[src/rtl/uart_wb_arbiter_if.sv]
// -----------------------------------------------------------------------------
// uart_wb_arbiter_if
// Bundles the signals between N_REQ wishbone requesters, the arbiter, and the
// single UART register-file wishbone slave (3-bit address, 8-bit data).
//
// Parameters:
//   N_REQ     number of requesting masters
//
// Requester side:
//   req_cyc/req_stb/req_we [N_REQ]   per-requester wishbone control
//   req_addr [3*N_REQ]               requester i at [3i+2:3i]
//   req_data [8*N_REQ]               requester i at [8i+7:8i]
//   req_ack/req_err [N_REQ]          ack/err routed to the granted requester
//   rd_data [8]                      slave read data, broadcast
//   gnt [N_REQ]                      one-hot grant, zero when idle
// UART slave side:
//   wb_cyc_o/wb_stb_o/wb_we_o/wb_addr_o/wb_data_o   to the slave
//   wb_data_i/wb_ack_i                               from the slave
//
// Modports:
//   master  the arbiter's view (it masters the UART slave)
//   slave   the environment's view (requesters plus UART slave model)
// -----------------------------------------------------------------------------
interface uart_wb_arbiter_if #(
    parameter int N_REQ = 3
);
    logic [N_REQ-1:0]   req_cyc;
    logic [N_REQ-1:0]   req_stb;
    logic [N_REQ-1:0]   req_we;
    logic [3*N_REQ-1:0] req_addr;
    logic [8*N_REQ-1:0] req_data;
    logic [N_REQ-1:0]   req_ack;
    logic [N_REQ-1:0]   req_err;
    logic [7:0]         rd_data;
    logic [N_REQ-1:0]   gnt;

    logic               wb_cyc_o;
    logic               wb_stb_o;
    logic               wb_we_o;
    logic [2:0]         wb_addr_o;
    logic [7:0]         wb_data_o;
    logic [7:0]         wb_data_i;
    logic               wb_ack_i;

    modport master (
        input  req_cyc, req_stb, req_we, req_addr, req_data, wb_data_i, wb_ack_i,
        output req_ack, req_err, rd_data, gnt,
        output wb_cyc_o, wb_stb_o, wb_we_o, wb_addr_o, wb_data_o
    );

    modport slave (
        output req_cyc, req_stb, req_we, req_addr, req_data, wb_data_i, wb_ack_i,
        input  req_ack, req_err, rd_data, gnt,
        input  wb_cyc_o, wb_stb_o, wb_we_o, wb_addr_o, wb_data_o
    );
endinterface

[src/rtl/uart_wb_arbiter.sv]
// -----------------------------------------------------------------------------
// uart_wb_arbiter
// Round-robin arbiter sharing the UART register-file wishbone slave between
// N_REQ masters. A grant is held for the whole cyc window so read-modify-write
// sequences on LC/IE are atomic. FSM: IDLE -> BUSY -> RELEASE -> IDLE.
//
// Ports:
//   clk    clock
//   rstn   asynchronous active-low reset
//   bus    uart_wb_arbiter_if.master (requester and UART slave signals)
//
// Optional feature (macro UART_ARB_TIMEOUT_EN):
//   stalled-ack watchdog; after TIMEOUT_CYCLES stalled cycles the granted
//   requester gets a one-cycle req_err pulse and the grant is released.
//   Without the macro req_err is tied to 0 and a missing ack holds the grant.
// -----------------------------------------------------------------------------
module uart_wb_arbiter #(
    parameter int N_REQ          = 3,
    parameter int TIMEOUT_CYCLES = 64
) (
    input  logic                  clk,
    input  logic                  rstn,
    uart_wb_arbiter_if.master     bus
);
    localparam int IDX_W = (N_REQ > 1) ? $clog2(N_REQ) : 1;
    localparam logic [N_REQ-1:0] ONE_HOT0 = {{(N_REQ-1){1'b0}}, 1'b1};

    typedef enum logic [1:0] {
        ST_IDLE    = 2'd0,
        ST_BUSY    = 2'd1,
        ST_RELEASE = 2'd2
    } state_t;

    state_t             state_q, state_d;
    logic [N_REQ-1:0]   gnt_q, gnt_d;
    // Last granted index; while BUSY it is also the current grant index.
    logic [IDX_W-1:0]   rr_q, rr_d;
    logic [N_REQ-1:0]   req_s;
    logic               pick_found_s;
    logic [IDX_W-1:0]   pick_idx_s;
    logic               timeout_s;

    if (N_REQ < 2 || N_REQ > 8) begin : g_bad_n_req
        $error("uart_wb_arbiter: N_REQ must be in 2..8");
    end
    if (TIMEOUT_CYCLES < 1) begin : g_bad_timeout
        $error("uart_wb_arbiter: TIMEOUT_CYCLES must be at least 1");
    end

    assign req_s = bus.req_cyc & bus.req_stb;

    // Round-robin pick: first active request searching upward from rr+1 with wrap.
    always_comb begin
        pick_found_s = 1'b0;
        pick_idx_s   = '0;
        for (int k = 1; k <= N_REQ; k++) begin
            if (!pick_found_s && req_s[(int'(rr_q) + k) % N_REQ]) begin
                pick_found_s = 1'b1;
                pick_idx_s   = IDX_W'((int'(rr_q) + k) % N_REQ);
            end else begin
                pick_found_s = pick_found_s;
            end
        end
    end

`ifdef UART_ARB_TIMEOUT_EN
    localparam int CNT_W = $clog2(TIMEOUT_CYCLES + 1);
    logic [CNT_W-1:0] cnt_q, cnt_d;

    // Stall counter: cleared outside BUSY and on ack, counts stalled strobes.
    always_comb begin
        cnt_d     = cnt_q;
        timeout_s = 1'b0;
        if (state_q == ST_BUSY) begin
            if (bus.wb_ack_i) begin
                cnt_d = '0;
            end else if (req_s[rr_q]) begin
                // The cycle that would make the count reach TIMEOUT_CYCLES aborts.
                if (cnt_q == CNT_W'(TIMEOUT_CYCLES - 1)) begin
                    timeout_s = 1'b1;
                    cnt_d     = '0;
                end else begin
                    cnt_d = cnt_q + CNT_W'(1);
                end
            end else begin
                cnt_d = cnt_q;
            end
        end else begin
            cnt_d = '0;
        end
    end

    // Stall counter register.
    always_ff @(posedge clk or negedge rstn) begin
        if (!rstn) begin
            cnt_q <= '0;
        end else begin
            cnt_q <= cnt_d;
        end
    end
`else
    assign timeout_s = 1'b0;
`endif

    // Next-state logic: grant from IDLE, hold while cyc, one RELEASE cycle.
    always_comb begin
        state_d = state_q;
        gnt_d   = gnt_q;
        rr_d    = rr_q;
        case (state_q)
            ST_IDLE: begin
                if (pick_found_s) begin
                    state_d = ST_BUSY;
                    gnt_d   = ONE_HOT0 << pick_idx_s;
                    rr_d    = pick_idx_s;
                end else begin
                    state_d = ST_IDLE;
                end
            end
            ST_BUSY: begin
                if (timeout_s || !bus.req_cyc[rr_q]) begin
                    state_d = ST_RELEASE;
                    gnt_d   = '0;
                end else begin
                    state_d = ST_BUSY;
                end
            end
            ST_RELEASE: begin
                state_d = ST_IDLE;
                gnt_d   = '0;
            end
            default: begin
                state_d = ST_IDLE;
                gnt_d   = '0;
            end
        endcase
    end

    // State, grant and round-robin pointer registers.
    always_ff @(posedge clk or negedge rstn) begin
        if (!rstn) begin
            state_q <= ST_IDLE;
            gnt_q   <= '0;
            rr_q    <= IDX_W'(N_REQ - 1);
        end else begin
            state_q <= state_d;
            gnt_q   <= gnt_d;
            rr_q    <= rr_d;
        end
    end

    // Slave-side mux and ack/err routing; everything is zero outside BUSY.
    always_comb begin
        bus.wb_cyc_o  = 1'b0;
        bus.wb_stb_o  = 1'b0;
        bus.wb_we_o   = 1'b0;
        bus.wb_addr_o = 3'd0;
        bus.wb_data_o = 8'd0;
        bus.req_ack   = '0;
        bus.req_err   = '0;
        if (state_q == ST_BUSY) begin
            // Combinational path so a requester dropping cyc aborts in the same cycle.
            bus.wb_cyc_o        = bus.req_cyc[rr_q] & ~timeout_s;
            bus.wb_stb_o        = bus.req_stb[rr_q] & ~timeout_s;
            bus.wb_we_o         = bus.req_we[rr_q];
            bus.wb_addr_o       = bus.req_addr[int'(rr_q) * 3 +: 3];
            bus.wb_data_o       = bus.req_data[int'(rr_q) * 8 +: 8];
            bus.req_ack[rr_q]   = bus.wb_ack_i;
            bus.req_err[rr_q]   = timeout_s;
        end else begin
            bus.wb_cyc_o = 1'b0;
        end
    end

    assign bus.rd_data = bus.wb_data_i;
    assign bus.gnt     = gnt_q;
endmodule

[src/flat_wrapper.sv]
// flat-port wrapper written by rule: the top's interface ports become plain ports
module uart_wb_arbiter_flat 
#(
    parameter int N_REQ          = 3,
    parameter int TIMEOUT_CYCLES = 64
)
  (clk, rstn, bus_req_cyc, bus_req_stb, bus_req_we, bus_req_addr, bus_req_data, bus_wb_data_i, bus_wb_ack_i, bus_req_ack, bus_req_err, bus_rd_data, bus_gnt, bus_wb_cyc_o, bus_wb_stb_o, bus_wb_we_o, bus_wb_addr_o, bus_wb_data_o);
  uart_wb_arbiter_if #(.N_REQ(N_REQ)) bus_i ();
  input  logic clk;
  input  logic rstn;
  input wire logic [$bits(bus_i.req_cyc)-1:0] bus_req_cyc;
  input wire logic [$bits(bus_i.req_stb)-1:0] bus_req_stb;
  input wire logic [$bits(bus_i.req_we)-1:0] bus_req_we;
  input wire logic [$bits(bus_i.req_addr)-1:0] bus_req_addr;
  input wire logic [$bits(bus_i.req_data)-1:0] bus_req_data;
  input wire logic [$bits(bus_i.wb_data_i)-1:0] bus_wb_data_i;
  input wire logic [$bits(bus_i.wb_ack_i)-1:0] bus_wb_ack_i;
  output wire logic [$bits(bus_i.req_ack)-1:0] bus_req_ack;
  output wire logic [$bits(bus_i.req_err)-1:0] bus_req_err;
  output wire logic [$bits(bus_i.rd_data)-1:0] bus_rd_data;
  output wire logic [$bits(bus_i.gnt)-1:0] bus_gnt;
  output wire logic [$bits(bus_i.wb_cyc_o)-1:0] bus_wb_cyc_o;
  output wire logic [$bits(bus_i.wb_stb_o)-1:0] bus_wb_stb_o;
  output wire logic [$bits(bus_i.wb_we_o)-1:0] bus_wb_we_o;
  output wire logic [$bits(bus_i.wb_addr_o)-1:0] bus_wb_addr_o;
  output wire logic [$bits(bus_i.wb_data_o)-1:0] bus_wb_data_o;
  assign bus_i.req_cyc = bus_req_cyc;
  assign bus_i.req_stb = bus_req_stb;
  assign bus_i.req_we = bus_req_we;
  assign bus_i.req_addr = bus_req_addr;
  assign bus_i.req_data = bus_req_data;
  assign bus_i.wb_data_i = bus_wb_data_i;
  assign bus_i.wb_ack_i = bus_wb_ack_i;
  assign bus_req_ack = bus_i.req_ack;
  assign bus_req_err = bus_i.req_err;
  assign bus_rd_data = bus_i.rd_data;
  assign bus_gnt = bus_i.gnt;
  assign bus_wb_cyc_o = bus_i.wb_cyc_o;
  assign bus_wb_stb_o = bus_i.wb_stb_o;
  assign bus_wb_we_o = bus_i.wb_we_o;
  assign bus_wb_addr_o = bus_i.wb_addr_o;
  assign bus_wb_data_o = bus_i.wb_data_o;
  uart_wb_arbiter #(.N_REQ(N_REQ), .TIMEOUT_CYCLES(TIMEOUT_CYCLES)) u_core (.clk(clk), .rstn(rstn), .bus(bus_i));
endmodule
[config.mk]
export PLATFORM = asap7
export DESIGN_NAME = uart_wb_arbiter_flat
export DESIGN_NICKNAME = d
export VERILOG_FILES = /design/src/rtl/uart_wb_arbiter_if.sv /design/src/rtl/uart_wb_arbiter.sv /design/src/flat_wrapper.sv
export SDC_FILE = /design/constraint.sdc
export NUM_CORES = 1
export LEC_CHECK = 0
export BUFFER_PORTS_ARGS = -buffer_cell BUFx4_ASAP7_75t_R
export CORE_MARGIN = 3
export CORE_UTILIZATION = 35
export CORNER = TC
export DETAILED_ROUTE_END_ITERATION = 10
export PLACE_DENSITY = 0.74
export SYNTH_ARGS = -nofsm -noshare
export SYNTH_HDL_FRONTEND = slang
export SYNTH_SLANG_ARGS = --single-unit
[constraint.sdc]
# times in ps, capacitances in fF
create_clock -name clk -period 505 [get_ports clk]
set_input_delay 25.25 -clock clk [delete_from_list [all_inputs] [get_ports clk]]
set_output_delay 25.25 -clock clk [all_outputs]
set_load 1 [all_outputs]
; ---- After elaboration in Yosys (flattened, before gate mapping)
; Cells that the tools add are included.
[totals]
ff_bits = 7
inputBits = 53
output_inout_bits = 31
word_cells = 66
[classes]
n_reduce_logical = 8
magnitude_cmp = 5
mux = 35
n_eq_ne = 3
bitwise = 2
n_shift = 3
n_addsub = 3
mul = 1
div_mod_pow = 3
[op_table]
columns = op, count
row1 = "< comparator 32 x 4 -> 1 bit, second input constant", 3
row2 = "modulo 32 x 3 -> 32 bit, second input constant", 3
row3 = variable part select 9 x 32 -> 3 bit, 1
row4 = variable part select 24 x 6 -> 8 bit, 1
row5 = 2-to-1 mux 1 bit, 17
row6 = binary-select mux 1 bit (select 2 bit), 6
row7 = 2-to-1 mux 3 bit, 4
row8 = 2-to-1 mux 2 bit, 4
row9 = 2-to-1 mux 8 bit, 1
row10 = "adder 2 x 2 -> 3 bit, second input constant", 2
row11 = bitwise AND 3 bit, 2
row12 = one-hot mux 3 bit (2 select lines), 1
row13 = "multiplier 2 x 2 -> 4 bit, second input constant", 1
row14 = one-hot mux 2 bit (2 select lines), 1
row15 = AND reduction 2 bit, 2
row16 = "adder 2 x 1 -> 3 bit, second input constant", 1
row17 = logical AND 1 bit, 3
row18 = "< comparator 2 x 3 -> 1 bit, second input constant", 1
row19 = "<< shifter 1 x 2 -> 3 bit, first input constant", 1
row20 = demux 1 bit (select 2 bit), 1
row21 = "equality test 2 x 1 -> 1 bit, second input constant", 1
row22 = "greater-or-equal comparator 2 x 1 -> 1 bit, second input constant", 1
row23 = logical NOT 1 bit, 2
row24 = logical NOT 2 bit, 1
row25 = other kinds (2), 2

; ---- Longest topological paths before layout
; Gate-level depths: netlist of the first run.
[depth]
word_depth = 15
depth_mapped = 6
depth_no_buf = 5

; ---- Worst setup path after synthesis of the first run
; No wires, ideal clock.
[synth_timing]
path_type = register -> output
from = reg u_core.rr_q[0]
to = out bus_wb_addr_o[0]
slack_ps = 277.3
path_stages_with_launch = 7
arrival_time_ps = 202.4
path_buffers = 2
cell_sequence = DFFASRHQNx1 > BUFx6f > BUFx2 > AND2x2 > AO21x1 > AO22x1 > AND2x2
[synth_between]
elab_chain_cells = 3
[synth_lines]
columns = item, line
row1 = start: declaration, uart_wb_arbiter.sv:37  ; logic [IDX_W-1:0] rr_q, rr_d;
row2 = start signal: assignment, uart_wb_arbiter.sv:144  ; rr_q <= IDX_W'(N_REQ - 1);
row3 = start signal: assignment, uart_wb_arbiter.sv:148  ; rr_q <= rr_d;
row4 = multiplier 2 x 2 -> 4 bit, uart_wb_arbiter.sv:166  ; bus.wb_addr_o = bus.req_addr[int'(rr_q) * 3 +: 3];
row5 = variable part select 9 x 32 -> 3 bit, uart_wb_arbiter.sv:166
row6 = 2-to-1 mux 3 bit, uart_wb_arbiter.sv:161  ; if (state_q == ST_BUSY) begin
row7 = end: declaration, flat_wrapper.sv:25  ; output wire logic [$bits(bus_i.wb_addr_o)-1:0] bus_wb_addr_o;
; No other way between the ends.

; ---- Worst setup path after layout of the first run
[layout_timing]
from = reg u_core.rr_q[0]
to = out bus_wb_cyc_o
[layout_between]
elab_chain_cells = 3
[layout_lines]
columns = item, line
row1 = binary-select mux 1 bit (select 2 bit), uart_wb_arbiter.sv:163  ; bus.wb_cyc_o = bus.req_cyc[rr_q] & ~timeout_s;
row2 = 2-to-1 mux 1 bit (implied by the code), uart_wb_arbiter.sv:163
row3 = 2-to-1 mux 1 bit, uart_wb_arbiter.sv:161
row4 = end: declaration, flat_wrapper.sv:22  ; output wire logic [$bits(bus_i.wb_cyc_o)-1:0] bus_wb_cyc_o;
; No other way between the ends. The select of a mux whose other input is x is not followed.

==> impl_metrics.env, run 1 <==
export IMPL_grt_pass1_vias=1222
export IMPL_layout_min_cycle_time_ps=330
export IMPL_cts_repair_resized=0
export IMPL_fp_row_count=21
export IMPL_port_buffers=64
export IMPL_synth_xor_area_share_pct=0
export IMPL_status="complete, no violations"
export IMPL_die_area_um2=145
export IMPL_synth_adder_area_share_pct=0
export IMPL_fillers=222
export IMPL_worstPathArrival_ps=305
export IMPL_grt_pass1_wl_um=739
export IMPL_setup_violations=0
export IMPL_syn2layout_area_growth_pct=56.4
export IMPL_cts_buffers=3
export IMPL_min_delay_path_class="input port to async pin"
export IMPL_ir_drop_v=0.00227
export IMPL_synth_seq_cells=7
export IMPL_cp_start_kind="flop"
export IMPL_required_ps=480
export IMPL_finalCritPeriodShare_pct=65.3
export IMPL_synth_simple_area_share_pct=30.9
export IMPL_die_h_um=12.1
export IMPL_clock_sinks=7
export IMPL_syn_area_per_cell_um2=0.108
export IMPL_max_cap_violations=0
export IMPL_m2_usage_pct=8.51
export IMPL_fin_nets=234
export IMPL_dr_total_vias=1293
export IMPL_synth_cell_types=20
export IMPL_start_util_pct=37.8
export IMPL_gr_usage_m4_pct=3.83
export IMPL_ios=84
export IMPL_n_antenna_cell=0
export IMPL_multi_input_area_um2=8.33
export IMPL_synth_comb_area_leader="compound AO/OA/AOI/OAI gates"
export IMPL_drtPass1Iterations=2
export IMPL_drive_above_1_share_pct=60.0
export IMPL_grt_ovfl_total=0
export IMPL_final_antenna_net_count=0
export IMPL_relSlewSlack_pct=55.9
export IMPL_wirelength_um=510
export IMPL_hold_viol=0
export IMPL_ys_warn_count=1
export IMPL_h_tree_depth=1
export IMPL_core_area_um2=34.0
export IMPL_die_w_um=12.1
export IMPL_drv_slew=0
export IMPL_skew_ps=2.27
export IMPL_cts_tree="done"
export IMPL_synth_top_cells_by_area="AND2x2, DFFASRHQNx1, AO22x1"
export IMPL_syn_instance_count=119
export IMPL_first_iter_violations=42
export IMPL_yosysTopAreaCellShare_pct=22.5
export IMPL_p_leak_nw=17.4
export IMPL_insertion_delay_ps=37
export IMPL_root_buffer="BUFx2"
export IMPL_ff_latch_area_um2=2.65
export IMPL_power_mw=0.186
export IMPL_crit_fanout=20
export IMPL_synth_compound_area_share_pct=34.0
export IMPL_grt_usage_pct=4.07
export IMPL_grt_busiest_layer="M2"
export IMPL_worst_slew_pin_slew_ps=141
export IMPL_postCtsHoldBufs=1
export IMPL_finalNonFillerCells=222
export IMPL_gp_congestion=0.525
export IMPL_routedWlPerCell_um=2.30
export IMPL_crit_path_end_kind="output port"
export IMPL_worst_setup_path_type="flop to output port"
export IMPL_cts_setup_buffers=0
export IMPL_drc=0
export IMPL_fmax_ghz=3.03
export IMPL_seq_area_frac_synth_pct=20.7
export IMPL_grtUsagem3_pct=5.37
export IMPL_finalSetupTns_ps=0
export IMPL_avgViaCountPerCell=5.82
export IMPL_p_per_area_nw_per_um2=9280
export IMPL_hpwl_um=449
export IMPL_grt_start_max_net_pins=21
export IMPL_netlist_top_cell_by_area="AND2x2"
export IMPL_clockBufferDepth=2
export IMPL_syn_cell_area_um2=12.8
export IMPL_placed_cells=216
export IMPL_path_clk_slew_ps=15
export IMPL_reg2reg_slack_ps=217
export IMPL_rsz0062_at_grt="false"
-- through the flow --
| stage | setup slack, ps | area, um2 | hold slack [ps] | util [%] |
|---|---|---|---|---|
| after global placement | 222 | 19.6 | 26.5 | 57.7 |
| after CTS | 176 | 20.0 | 0.679 | 58.8 |
| final | 175 | 20.1 | 16.1 | 59.0 |
| after global routing | 161 | 20.1 | 15.3 | 59.0 |
| after floorplan | 277 | 13.2 | -1.42 | - |
| after detailed placement | 217 | 19.6 | 26.6 | 57.7 |
-- logic make-up (layout without fill, tap and decap cells) --
group | count (synthesis) | in the layout
and+or+nand+nor | 45 | 45
AOI/OAI and AO/OA | 39 | 39
DFF | 7 | 7
buffers and inverters | 26 | 79
other | 2 | 10
-- Yosys cell counts --
cell / n
AND2x2: 33
AND3x1: 3
AND3x2: 1
AND4x1: 1
AO21x1: 18
AO221x1: 1
AO22x1: 13
AO22x2: 2
AO32x1: 4
AOI211x1: 1
BUFx2: 16
BUFx6f: 1
DFFASRHQNx1: 7
INVx1: 7
INVx2: 1
INVx4: 1
NAND2x1: 2
NOR2x1: 5
TIEHIx1: 1
TIELOx1: 1
-- state kept, by name, summed over array words and instances (netlist names) --
name            cells
u_core.rr_q         2
u_core.bus.gnt      3
u_core.state_q      2
-- report_power, final --
| group | internal (mW) | switching, mW | leakage (nW) |
|---|---|---|---|
| Combinational | 0.0830 | 0.0532 | 16.0 |
| Clock | 0.00795 | 0.00564 | 0.273 |
| Sequential | 0.0232 | 0.0131 | 1.12 |
| Total | 0.114 | 0.0720 | 17.4 |
-- final timing paths --
check	startpoint	endpoint	cells after the start
setup / recovery	u_core.rr_q[0]	bus_wb_cyc_o	5
max in group asynchronous	rstn	u_core.rr_q[1]	3
hold reg to reg	u_core.bus.gnt[1]	u_core.bus.gnt[1]	2
setup reg to reg	u_core.rr_q[0]	u_core.bus.gnt[1]	4
hold / removal	rstn	u_core.bus.gnt[0]	3
min in group clk	bus_req_cyc[2]	u_core.state_q[1]	3
-- routing by layer --
metal | vias to the layer above | wire length [um] | part of all wire [%]
M1 | 511 | - | -
M2 | 623 | 197 | 39
M3 | 116 | 156 | 31
M4 | 39 | 96 | 19
M5 | 4 | 59 | 12
M6 | 0 | 0 | 0
M7 | - | 0 | 0
-- placed cells by master, fill, tap and decap left out, types with 2 or more instances in the layout --
| cell | instances |
|---|---|
| NAND2x1 | 2 |
| TIEHIx1 | 7 |
| AO22x1 | 13 |
| DFFASRHQNx1 | 7 |
| AO21x1 | 18 |
| AND3x1 | 3 |
| AND2x2 | 33 |
| INVx1 | 7 |
| TIELOx1 | 3 |
| BUFx4 | 64 |
| AO32x1 | 4 |
| AO22x2 | 2 |
| BUFx2 | 6 |
| NOR2x1 | 5 |
-- cell type report --
| type | count | share of cell area [%] |
|---|---|---|
| Clock buffer | 4 | 1.45 |
| Inverter | 9 | 2.25 |
| Multi-Input combinational cell | 84 | 41.5 |
| Sequential cell | 7 | 13.2 |
| Tap cell | 42 | 6.10 |
| Tie cell | 10 | 2.18 |
| Timing Repair Buffer | 66 | 33.3 |
-- worst max-delay path: stages, from the launching register on --
cell,delay (ps)
DFFASRHQNx1,118
INVx4,38
AO21x1,31
AO22x2,31
AND2x2,22
BUFx4,26
(Power assumes the default switching activity.)
==> inputs of run 2 (changes only) <==
==> constraint.sdc (replaced) <==
# times in ps, capacitances in fF
create_clock -name clk -period 330 [get_ports clk]
set_input_delay 16.5 -clock clk [delete_from_list [all_inputs] [get_ports clk]]
set_output_delay 16.5 -clock clk [all_outputs]
set_load 1 [all_outputs]
==> impl_metrics.env, run 2 (synthesis results as in run 1) <==
export IMPL_root_buffer="BUFx2"
export IMPL_cts_repair_resized=0
export IMPL_drtPass1Iterations=2
export IMPL_grt_ovfl_total=0
export IMPL_p_leak_nw=17.7
export IMPL_finalCritPeriodShare_pct=90.1
export IMPL_n_antenna_cell=0
export IMPL_drc=0
export IMPL_die_area_um2=145
export IMPL_insertion_delay_ps=37
export IMPL_fin_nets=236
export IMPL_die_h_um=12.1
export IMPL_critPathSlowestCell="DFFASRHQNx1"
export IMPL_path_common_cell="AND2x2"
export IMPL_cts_buffers=3
export IMPL_grt_pass1_wl_um=759
export IMPL_path_cells="BUFx3, AND2x2, AO22x2, AND2x2, BUFx4"
export IMPL_start_util_pct=37.8
export IMPL_p_per_area_nw_per_um2=14300
export IMPL_grt_start_max_net_pins=20
export IMPL_wirelength_um=508
export IMPL_core_area_um2=34.0
export IMPL_routedWlPerCell_um=2.27
export IMPL_gp_congestion=0.528
export IMPL_setup_violations=0
export IMPL_die_w_um=12.1
export IMPL_final_cell_mix="BUFx4, AND2x2, AO21x1"
export IMPL_rsz0062_at_grt="false"
export IMPL_final_common_cell="BUFx4"
export IMPL_hold_viol=0
export IMPL_largest_register_ffs=3
export IMPL_drv_slew=0
export IMPL_r2r_cells=5
export IMPL_final_util_pct=59.5
export IMPL_reg2reg_slack_ps=62
export IMPL_postCtsHoldBufs=2
export IMPL_crit_fanout=16
export IMPL_max_cap_violations=0
export IMPL_clock_sinks=7
export IMPL_grt_usage_pct=4.18
export IMPL_worst_slew_pin_slew_ps=62.8
export IMPL_ios=84
export IMPL_grt_pass1_vias=1280
export IMPL_required_ps=314
export IMPL_clockBufferDepth=2
export IMPL_path_clk_slew_ps=15
export IMPL_finalSetupTns_ps=0
export IMPL_cp_start_kind="flop"
export IMPL_first_iter_violations=20
export IMPL_worst_setup_path_type="flop to output port"
export IMPL_ir_drop_v=0.00326
export IMPL_port_buffers=64
export IMPL_layout_min_cycle_time_ps=297
export IMPL_h_tree_depth=1
export IMPL_skew_ps=2.47
export IMPL_worstPathArrival_ps=281
export IMPL_hpwl_um=450
export IMPL_crit_path_end_kind="output port"
export IMPL_status="complete, no violations"
export IMPL_avgViaCountPerCell=5.71
export IMPL_drive_above_1_share_pct=60.4
export IMPL_max_stage_delay_ps=71
export IMPL_min_delay_path_class="input port to async pin"
export IMPL_cts_setup_buffers=0
export IMPL_fmax_ghz=3.36
export IMPL_dr_total_vias=1280
export IMPL_fp_row_count=21
export IMPL_syn2layout_area_growth_pct=57.7
export IMPL_fillers=191
export IMPL_cts_tree="done"
export IMPL_final_antenna_net_count=0
export IMPL_relSlewSlack_pct=80.4
## run 2: changes by cell type in the layout (fill, tap and decap cells not counted), sizes merged
cell and change:
BUF +2
## run 2: critical path, delay by kind of cell (launching register included)
kind	cells	cell delay, ps
DFF	1	71
and+or+nand+nor	2	68
buffers and inverters	2	63
AOI/OAI and AO/OA	1	39
## run 2: worst paths after layout
check,startpoint,end
worst max register to register,u_core.rr_q[0],u_core.bus.gnt[2]
worst max-delay path,u_core.rr_q[0],bus_wb_cyc_o
min in group clk,bus_req_cyc[2],u_core.state_q[1]
worst min register to register,u_core.bus.gnt[0],u_core.bus.gnt[0]
max in group asynchronous,rstn,u_core.rr_q[1]
worst min-delay path,rstn,u_core.state_q[0]
## run 2: per-stage QoR
step                std cells  worst slack, ps  area, um2  power (mW)  hold slack, ps
finish                    224             32.6       20.2       0.290            12.0
global route              224             21.4       20.2       0.306            10.0
CTS                       224             32.6       20.2       0.294            10.9
detailed placement        218             62.2       19.8       0.272            17.8
global placement          218             67.0       19.8       0.270            17.7
floorplan                 127              110       13.2       0.206           -10.2
## run 2: final cells by class
cell class	instances	area, um2	area share (%)
inverters	9	0.452	2.23
well taps	42	1.22	6.05
clock buffers	4	0.292	1.44
tie cells	10	0.437	2.16
multi-input cells	84	8.33	41.1
flip-flops and latches	7	2.65	13.1
repair buffers	68	6.85	33.9
## run 2: per-layer routing
metal / wire [um] / up-vias / GRT usage [%]
M6: 0 / 0 / 0.0812
M7: 0 / - / 0
M4: 102 / 41 / 4.21
M3: 148 / 101 / 5.46
M2: 193 / 619 / 8.44
M5: 63 / 4 / 3.07
M1: - / 515 / -
## run 2: power by group
part | internal [mW] | total, mW | switching, mW
clock network | 0.0122 | 0.0212 | 0.00899
logic | 0.130 | 0.227 | 0.0963
registers | 0.0354 | 0.0423 | 0.00685
